[src/rtl/noc_local_endpoint.sv]
// noc_local_endpoint
// Network interface between a processing element and a router's local (L) port.
// TX: packs host requests into 16-bit flits {payload, dest_x, dest_y} and sends
//     them to the router under credit-based flow control.
// RX: buffers flits from the router in a small circular FIFO and returns one
//     credit to the router for every flit the host pops.

module noc_local_endpoint #(
    parameter int XCOORD     = 0,
    parameter int YCOORD     = 0,
    parameter int TX_CREDITS = 4,
    parameter int RX_DEPTH   = 4
) (
    input  logic        clk,
    input  logic        rst,
    input  logic        tx_valid,
    output logic        tx_ready,
    input  logic [3:0]  tx_dest_x,
    input  logic [3:0]  tx_dest_y,
    input  logic [7:0]  tx_payload,
    output logic [15:0] net_data_o,
    output logic        net_enable_o,
    input  logic        net_credit_i,
    input  logic [15:0] net_data_i,
    input  logic        net_enable_i,
    output logic        net_credit_o,
    output logic        rx_valid,
    input  logic        rx_ready,
    output logic [15:0] rx_data,
    output logic [3:0]  my_x,
    output logic [3:0]  my_y,
    output logic        credit_err,
    output logic        rx_overflow
);

    localparam int CW = $clog2(TX_CREDITS + 1);
    localparam int PW = $clog2(RX_DEPTH);
    localparam int OW = $clog2(RX_DEPTH + 1);

    localparam logic [CW-1:0] LP_CRED_MAX = CW'(TX_CREDITS);
    localparam logic [OW-1:0] LP_RX_FULL  = OW'(RX_DEPTH);
    localparam logic [3:0]    LP_MY_X     = 4'(XCOORD);
    localparam logic [3:0]    LP_MY_Y     = 4'(YCOORD);

    // TX state
    logic [CW-1:0] r_credit_cnt;
    logic          r_credit_err;
    logic [15:0]   r_net_data;
    logic          r_net_enable;

    // RX state
    logic [15:0]   r_mem [RX_DEPTH];
    logic [PW-1:0] r_wr_ptr;
    logic [PW-1:0] r_rd_ptr;
    logic [OW-1:0] r_count;
    logic          r_rx_overflow;
    logic          r_net_credit;

    // Combinational control
    logic          w_send;
    logic [CW-1:0] w_credit_next;
    logic          w_credit_err_set;
    logic          w_rx_nonempty;
    logic          w_rx_full;
    logic          w_pop;
    logic          w_wr_accept;
    logic          w_overflow_set;
    logic [OW-1:0] w_count_next;

    // tx_ready comes straight from the credit register so it never depends on tx_valid
    assign tx_ready      = (r_credit_cnt != '0);
    assign w_send        = tx_valid && tx_ready;

    assign w_rx_nonempty = (r_count != '0);
    assign w_rx_full     = (r_count == LP_RX_FULL);
    assign w_pop         = w_rx_nonempty && rx_ready;
    // A pop in the same cycle frees the slot the incoming flit needs
    assign w_wr_accept    = net_enable_i && (!w_rx_full || w_pop);
    assign w_overflow_set = net_enable_i && w_rx_full && !w_pop;

    assign net_data_o   = r_net_data;
    assign net_enable_o = r_net_enable;
    assign net_credit_o = r_net_credit;
    assign rx_valid     = w_rx_nonempty;
    assign rx_data      = w_rx_nonempty ? r_mem[r_rd_ptr] : 16'h0000;
    assign my_x         = LP_MY_X;
    assign my_y         = LP_MY_Y;
    assign credit_err   = r_credit_err;
    assign rx_overflow  = r_rx_overflow;

    // Next TX credit count; a credit at full count saturates and flags an error
    always_comb begin
        w_credit_next    = r_credit_cnt;
        w_credit_err_set = 1'b0;
        if (w_send && net_credit_i) begin
            w_credit_next = r_credit_cnt;
        end else if (w_send) begin
            w_credit_next = r_credit_cnt - CW'(1);
        end else if (net_credit_i) begin
            if (r_credit_cnt == LP_CRED_MAX) begin
                w_credit_err_set = 1'b1;
            end else begin
                w_credit_next = r_credit_cnt + CW'(1);
            end
        end else begin
            w_credit_next = r_credit_cnt;
        end
    end

    // Next RX occupancy from accepted write / pop combination
    always_comb begin
        w_count_next = r_count;
        case ({w_wr_accept, w_pop})
            2'b10:   w_count_next = r_count + OW'(1);
            2'b01:   w_count_next = r_count - OW'(1);
            default: w_count_next = r_count;
        endcase
    end

    // TX credit counter, sticky credit error and the registered flit output
    always_ff @(posedge clk) begin
        if (!rst) begin
            r_credit_cnt <= LP_CRED_MAX;
            r_credit_err <= 1'b0;
            r_net_data   <= 16'h0000;
            r_net_enable <= 1'b0;
        end else begin
            r_credit_cnt <= w_credit_next;
            r_credit_err <= r_credit_err | w_credit_err_set;
            r_net_enable <= w_send;
            if (w_send) begin
                r_net_data <= {tx_payload, tx_dest_x, tx_dest_y};
            end
        end
    end

    // RX pointers, occupancy, sticky overflow flag and the per-pop credit pulse
    always_ff @(posedge clk) begin
        if (!rst) begin
            r_wr_ptr      <= '0;
            r_rd_ptr      <= '0;
            r_count       <= '0;
            r_rx_overflow <= 1'b0;
            r_net_credit  <= 1'b0;
        end else begin
            r_count       <= w_count_next;
            r_rx_overflow <= r_rx_overflow | w_overflow_set;
            r_net_credit  <= w_pop;
            if (w_wr_accept) begin
                r_wr_ptr <= r_wr_ptr + PW'(1);
            end
            if (w_pop) begin
                r_rd_ptr <= r_rd_ptr + PW'(1);
            end
        end
    end

    // RX storage; cleared on reset so rx_data never carries stale contents
    always_ff @(posedge clk) begin
        if (!rst) begin
            for (int i = 0; i < RX_DEPTH; i++) begin
                r_mem[i] <= 16'h0000;
            end
        end else if (w_wr_accept) begin
            r_mem[r_wr_ptr] <= net_data_i;
        end
    end

endmodule

[config.mk]
export PLATFORM = ihp-sg13g2
export DESIGN_NAME = noc_local_endpoint
export DESIGN_NICKNAME = d
export VERILOG_FILES = /design/src/rtl/noc_local_endpoint.sv
export SDC_FILE = /design/constraint.sdc
export NUM_CORES = 1
export LEC_CHECK = 0
export ABC_AREA = 1
export ABC_CLOCK_PERIOD_IN_PS = 1400
export BUFFER_PORTS_ARGS = -buffer_cell sg13g2_buf_1
export CAP_MARGIN = 20
export CORE_ASPECT_RATIO = 0.8
export CORE_MARGIN = 17
export CORE_UTILIZATION = 48
export CTS_BUF_LIST = sg13g2_buf_4 sg13g2_buf_8
export CTS_CLUSTER_SIZE = 8
export DETAILED_ROUTE_END_ITERATION = 7
export GPL_ROUTABILITY_DRIVEN = 1
export PLACE_DENSITY = 0.71
export REMOVE_ABC_BUFFERS = 1
export SLEW_MARGIN = 20
export SYNTH_ARGS = -nofsm -noshare
export SYNTH_HDL_FRONTEND = slang
export SYNTH_SLANG_ARGS = --single-unit
export TNS_END_PERCENT = 30
[constraint.sdc]
create_clock -name clk -period 1.4 [get_ports clk]
set_clock_uncertainty 0.15 [all_clocks]
set_input_delay 0.42 -clock clk [delete_from_list [all_inputs] [get_ports clk]]
set_output_delay 0.42 -clock clk [all_outputs]
set_load 0.05 [all_outputs]
==> results summary, run 1 <==
The clock tree from TritonCTS is done. The placed wire-length estimate is 14.3 mm. On the final layout, the worst hold slack is 133 ps. The slowest stage of the critical path is the sg13g2_dfrbpq_2 cell. Global routing used 13.6% of the available Metal3 tracks. The reported leakage power is 455 nW. The die height is 155 um.

The layer flagged by global routing as most heavily used is Metal2. The fraction of the yosys area taken by sequential cells came out at 53.2%. Clock-pin slew was measured on the worst setup and hold paths at 30 ps.

The number of placed instances, taps included, is 803. Leaving out fill and tap cells, the most frequent cell in the layout is sg13g2_nand2_1. The maximum clock rate is 632 MHz.

The routed via count divided by cell count came out at 5.28. CTS built an H-tree with a depth of 4. For this run, global-route usage on Metal2 was measured as 21.2%. The number of antenna diodes in the final layout is 0. In the layout the commonest cells are 135 x sg13g2_nand2_1, 96 x sg13g2_tiehi, 91 x sg13g2_dfrbpq_1, 87 x sg13g2_buf_1, 59 x sg13g2_nand3_1. The clock latency reported for the late side of the worst-skew pair is 230 ps.

The first global-routing pass estimated 28.2 mm of wire. The net count of the finished layout is 861. The overall routed net length is 18.1 mm.

Global routing used 8.50% of the available tracks. The area of the mapped netlist came out at 0.00883 sq mm. The area growth from synthesis to layout is 30.3%. Registers are responsible for 59.1% of the overall power. Walking the worst path, the cells encountered are buf_2 > buf_2 > nand2b_1 > nand3_1 > a21oi_2 > buf_8. The post-route fraction of the period consumed by the critical path came out at 113%. The total count of max-transition violations in the final report is 0. The initial antenna violation count came out at 0. The max-slew headroom at the worst pin came out at 90.7%. Clock tree synthesis selected as its root buffer the cell sg13g2_buf_8.

For this design the total switching power over the nets is 1.53 mW. Buffers placed on the I/O ports in this run total 75. In this run the horizontal extent of the chip is 186 um. The switching power share of the total is 22.3%. Clock tree synthesis inserted a total of 17 buffers. The hold violation total from the final report came out at 0. The total power after layout came out at 6.86 mW. The cell-internal power is 5.33 mW.

The share of final-layout standard cells stronger than drive strength 1 came out at 15.6%. For this run, the number of Yosys warnings is 1. Power spread over the standard cell area amounts to 596 mW/mm^2. The pin count of the biggest net entering global routing came out at 17. The total die area came out at 0.0288 sq mm. The kind of start point of the critical path is a flip-flop.

In this run, the number of DRC markers left after iteration 0 of detailed routing was 171. In this run the remaining antenna-violating nets after routing total 0. The largest incremental delay on the critical path is 210 ps. Pin placement for this block handled 84 I/O pins. The transition time at the pin with the least slew margin came out at 233 ps. The multi-input logic area came out at 0.00354 sq mm.

The synthesized instance count is 592. The final core utilization came out at 65.0%. STA puts the critical path data required time at 830 ps. The routed layout has 4333 vias. Summing all flip-flop and latch instances after layout gives 0.00471 sq mm. In this run, distinct cell masters in the synthesized netlist total 25. The final cell count without fillers is 821. The final routed DRC violation total is 0. The number of global-route vias before repair is 4417.

The total congestion overflow is 0. STA classifies the critical path endpoint as an output port. The worst hold path belongs to the class reg -> reg. The setup violation total in the final timing report came out at 16. The flow ran to the end, but the final reports show violations. The max-fanout violation count came out at 1.

The signal arrival time at the worst endpoint is 1010 ps. The peak supply drop is 10.2 mV. For this configuration, the core starts out at a cell density of 49.9%. Global routing used 0% of the available Metal4 tracks. The checks that failed: fanout limit, setup timing. The number of max-capacitance violations reported came out at 0. The floorplan has 31 rows. The maximum fanout count along the critical path came out at 6. The buffer depth of the longest clock path is 2. Fill cells in the final layout number 921.

The synthesized area per cell is 14.9 sq um. The core region is 0.0177 sq mm. After layout, the minimum clock period comes to 1580 ps. Setup repair after global routing could not meet its margin everywhere.

The average wire length per cell after detail routing is 22.0 um. The worst setup path is of the reg -> out kind. The portion of total power attributed to combinational logic is 18.3%. The total of flip-flops plus latches after synthesis came out at 96.

The number of clock sinks came out at 96. In this design, the critical path's most frequently occurring cell is sg13g2_buf_2. The pre-antenna-repair detailed-routing pass consisted of 4 iterations.

The worst-case setup margin in the final layout is -182 ps. The congestion estimate from routability-driven global placement came to 0.478. The share of total power in the clock network is 22.6%. The design received a total of 0 well taps at floorplan.
[worst max-delay path, delay by kind of cell, from the launching register on]
family | cells | cell delay, ps
simple gates | 2 | 150
buf+inv | 3 | 330
compound gates | 1 | 110
flops | 1 | 210
[flip-flops by register name (all words and copies together), names as in the netlist, named ones only]
name,cells
credit_err,1
net_credit_o,1
net_data_o,16
net_enable_o,1
r_count,3
r_credit_cnt,3
r_mem,64
r_rd_ptr,2
r_wr_ptr,2
rx_overflow,1
[power groups by stage]
stage	Clock (mW)	Combinational, mW	Sequential [mW]
6_report	1.55	1.25	4.05
5_1_grt	1.68	1.36	4.07
4_1_cts	1.58	1.24	4.05
3_5_place_dp	0	1.19	4.08
3_3_place_gp	0	1.16	4.07
2_1_floorplan	0	0.538	4.19
[Yosys cell counts]
cell | instances | area (sq um)
sg13g2_nand4_1 | 3 | 32.7
sg13g2_nand2_1 | 136 | 987
sg13g2_buf_4 | 2 | 29.0
sg13g2_buf_2 | 14 | 127
sg13g2_nor2b_1 | 19 | 172
sg13g2_o21ai_1 | 53 | 481
sg13g2_buf_8 | 1 | 23.6
sg13g2_and2_1 | 1 | 9.07
sg13g2_inv_2 | 2 | 14.5
sg13g2_a21oi_1 | 41 | 372
sg13g2_tiehi | 1 | 7.26
sg13g2_inv_1 | 48 | 261
sg13g2_a21oi_2 | 1 | 14.5
sg13g2_tielo | 1 | 7.26
sg13g2_xnor2_1 | 1 | 14.5
sg13g2_a21o_1 | 16 | 203
sg13g2_nor3_1 | 5 | 45.4
sg13g2_buf_1 | 27 | 196
sg13g2_nand3_1 | 59 | 535
sg13g2_nor2_1 | 14 | 102
sg13g2_inv_4 | 1 | 10.9
sg13g2_dfrbpq_1 | 96 | 4700
sg13g2_nand2_2 | 12 | 131
sg13g2_nor2_2 | 6 | 65.3
sg13g2_nand2b_1 | 32 | 290
[final timing paths]
path                    to  slack (ps)          start  cells after the start
max             rx_data[5]        -180      flip-flop                      6
min          net_data_o[0]         130  net_data_o[0]                      2
max reg2reg    r_mem[3][8]         130     r_count[2]                     10
min reg2reg  net_data_o[0]         130  net_data_o[0]                      2
[per-stage QoR]
step	setup slack [ps]	cell area (sq um)	TNS, ps
detailed placement	-82.9	10900	-1850
finish	-182	11500	-2300
global route	-244	11500	-3410
floorplan	-642	9200	-33380
CTS	-176	11500	-2610
global placement	-42.6	10900	-553
[layer usage]
layer | wire length, um | part of all wire [%] | vias up
Metal5 | 0 | 0 | -
Metal4 | 430 | 2.4 | 0
Metal3 | 7720 | 43 | 92
Metal2 | 9910 | 55 | 1919
Metal1 | - | - | 2322
[final cells by class]
cell class                      instances  share of cell area [%]
Inverter                               51                    2.54
Multi-Input combinational cell        399                    30.7
Sequential cell                        96                    40.9
Timing Repair Buffer                  154                    15.8
Tie cell                              104                    6.56
Clock buffer                           17                    3.48
[cells by family after synthesis]
family                    synth area share (%)
AOI/OAI and AO/OA                         12.1
xor gates and xnor gates                 0.164
and+or+nand+nor                           26.8
other                                    0.164
buffers and inverters                     7.50
DFF                                       53.2
[what timing repair did]
action | in CTS | in global routing
gates resized for setup | 28 | 13
pin swaps | 15 | 9
endpoints found under the setup margin | 18 | 38
setup buffers | 0 | 1
hold buffers | 0 | 0
No activity file was read; power rests on OpenSTA's default activity.
==> run 2: changes to the inputs <==
SLEW_MARGIN = 0   (was 20)
TNS_END_PERCENT = 100   (was 30)
==> results summary, run 2 (same netlist as run 1, synthesis figures left out) <==
The flow ran to the end, but the final reports show violations. The final reports fail on fanout limit, setup timing. The area of the placeable core is 0.0177 sq mm. The final route contains 4321 vias. The worst register-to-register path ends at r_mem[3][12]. The final antenna diode count is 0. The register with the most flip-flops in the final layout is r_mem. After detailed routing, the number of vias per cell comes to 5.26. The worst-case reg-to-reg path depth came out at 10. The multi-input logic area came out at 0.00355 sq mm. The maximum fanout count along the critical path is 6.

The max-slew headroom at the worst pin is 90.7%. The number of I/O pins came out at 84. The cell depth of the worst min-delay path came out at 2. The total congestion overflow is 0. The register with the most flip-flops in the layout has 64 of them. The post-route fraction of the period consumed by the critical path is 113%.

The pin count of the biggest net entering global routing is 17. Setup violations remaining at the end of the flow were counted as 16. The final layout contains 862 nets.

The initial antenna violation count is 0. Once detail routing completed, the nets flagged for antenna violations numbered 0. The first global-routing pass estimated 28.2 mm of wire. The number of global-route vias before repair is 4413. The clock root buffer master is sg13g2_buf_8.

The placed wire-length estimate came out at 14.3 mm. The transition time at the pin with the least slew margin came out at 233 ps. The most common cell after layout, fill and taps aside is sg13g2_nand2_1. The cell row count is 31.

Setup repair after global routing could not meet its margin everywhere. The number of max-capacitance violations reported is 0. Dividing the detail-routed wire length by the instance count gives 22.0 um. The number of filler cells placed in the layout is 915. The startpoint identified for the worst register-to-register timing path is r_count[2].

Relative to the synthesized area, the layout overhead comes to 30.7%. The clock latency reported for the late side of the worst-skew pair is 230 ps. The die height is 155 um.

The detailed-router iteration count before antenna repair is 4. In this run, the number of DRC markers left after iteration 0 of detailed routing was 213. The count of input and output buffers came out at 75.

The overall routed net length came out at 18.1 mm. The routed wire length on Metal3 came out at 7.66 mm. The total die area came out at 0.0288 sq mm. For this floorplan the total number of well-tap instances is 0.

The maximum clock rate is 633 MHz. Summed over all cells, the static leakage comes to 455 nW. The initial cell density of the core is 49.9%.

After detailed routing, the wire length on Metal2 is 9.99 mm. For the worst setup path, the data arrival time is 1010 ps. The share of final-layout standard cells stronger than drive strength 1 is 15.8%. The worst setup path is launched from a flip-flop. The H-tree was split into 4 levels. The die outline width came out at 186 um. The final routed DRC violation total came out at 0. The number of hold buffers added after cts came out at 0. The sequential cell area came out at 0.00471 sq mm.

After detailed routing, the Metal4 layer carries 391 um of wire. The worst min-delay path class is reg -> reg. The setup check on the worst reg-to-reg path leaves a slack of 80 ps. The worst setup path is captured at an output port. TritonCTS built the clock tree. The max-fanout violation count is 1. The top cell types in the final layout, fill and taps aside, are 135 x sg13g2_nand2_1, 96 x sg13g2_tiehi, 92 x sg13g2_dfrbpq_1, 88 x sg13g2_buf_1, 59 x sg13g2_nand3_1. The number of clock sinks came out at 96. The shortest period the worst path allows is 1580 ps.

The startpoint identified for the worst hold timing path is net_data_o[0]. The power per cell area is 595 mW/mm^2. The required time of the critical path came out at 830 ps. The longest clock path from root to sink contains 2 buffers.

The overall global routing resource usage came out at 8.50%. The post-CTS clock slew at the launch and capture registers of the worst setup and hold paths is 30 ps. The total count of max-transition violations in the final report is 0. The total power after layout is 6.87 mW. For hold timing, the worst endpoint is net_data_o[0]. The hold violation total from the final report came out at 0. The worst-case setup margin in the final layout is -180 ps. The setup path with the least slack is of type reg -> out. The final core utilization is 65.2%. The final estimated routing congestion in global placement is 0.478. The worst hold margin came out at 133 ps. The number of buffers created by CTS came out at 17.

VDD sags by at most 9.46 mV.
## run 2: changes by cell type in the layout (fill, tap and decap cells not counted), sizes merged
cell  delta
buf      +1
## run 2: worst max-delay path by stage
stage,slack [ps],to,cells after the start
floorplan,-640,rx_data[0],4
global placement,-40,r_mem[0][5],8
detailed placement,-80,r_mem[0][5],8
CTS,-180,rx_data[8],6
global route,-240,rx_data[5],6
finish,-180,rx_data[5],6
## run 2: area by class of cell
class | instances | share of cell area (%)
Inverter | 51 | 2.53
Sequential cell | 96 | 40.8
Clock buffer | 17 | 3.47
Timing Repair Buffer | 155 | 15.9
Multi-Input combinational cell | 399 | 30.8
Tie cell | 104 | 6.54
## run 2: what timing repair did
item                                    CTS  global route
setup buffers                             0             2
pin swaps                                15            11
gates resized for setup                  29            15
endpoints found under the setup margin   18            38
## run 2: power breakdown
part	switching [mW]	total, mW	internal [mW]
sequential	0.0800	4.05	3.97
clock	0.670	1.55	0.884
combinational	0.780	1.26	0.480
## run 2: metal layers
layer,vias up,part of all wire [%],track usage (%)
Metal2,1901,55,21.2
Metal3,92,42,13.6
Metal1,2325,-,-
Metal4,3,2.2,0
Metal5,-,0.050,0
## run 2: metrics by stage
| stage | setup TNS (ps) | std cells | setup WS (ps) | instance area (sq um) |
|---|---|---|---|---|
| after floorplan | -33380 | 650 | -642 | 9200 |
| final | -2290 | 822 | -180 | 11500 |
| after global placement | -553 | 803 | -42.6 | 10900 |
| after detailed placement | -1850 | 803 | -82.9 | 10900 |
| after CTS | -2600 | 820 | -176 | 11500 |
| after global routing | -3420 | 822 | -244 | 11500 |
## run 2: worst max-delay path, cell delays in order, from the launching register on
cell	delay, ps
sg13g2_dfrbpq_2	210
sg13g2_buf_2	110
sg13g2_buf_2	110
sg13g2_nand2b_1	50
sg13g2_nand3_1	100
sg13g2_a21oi_2	110
sg13g2_buf_8	110
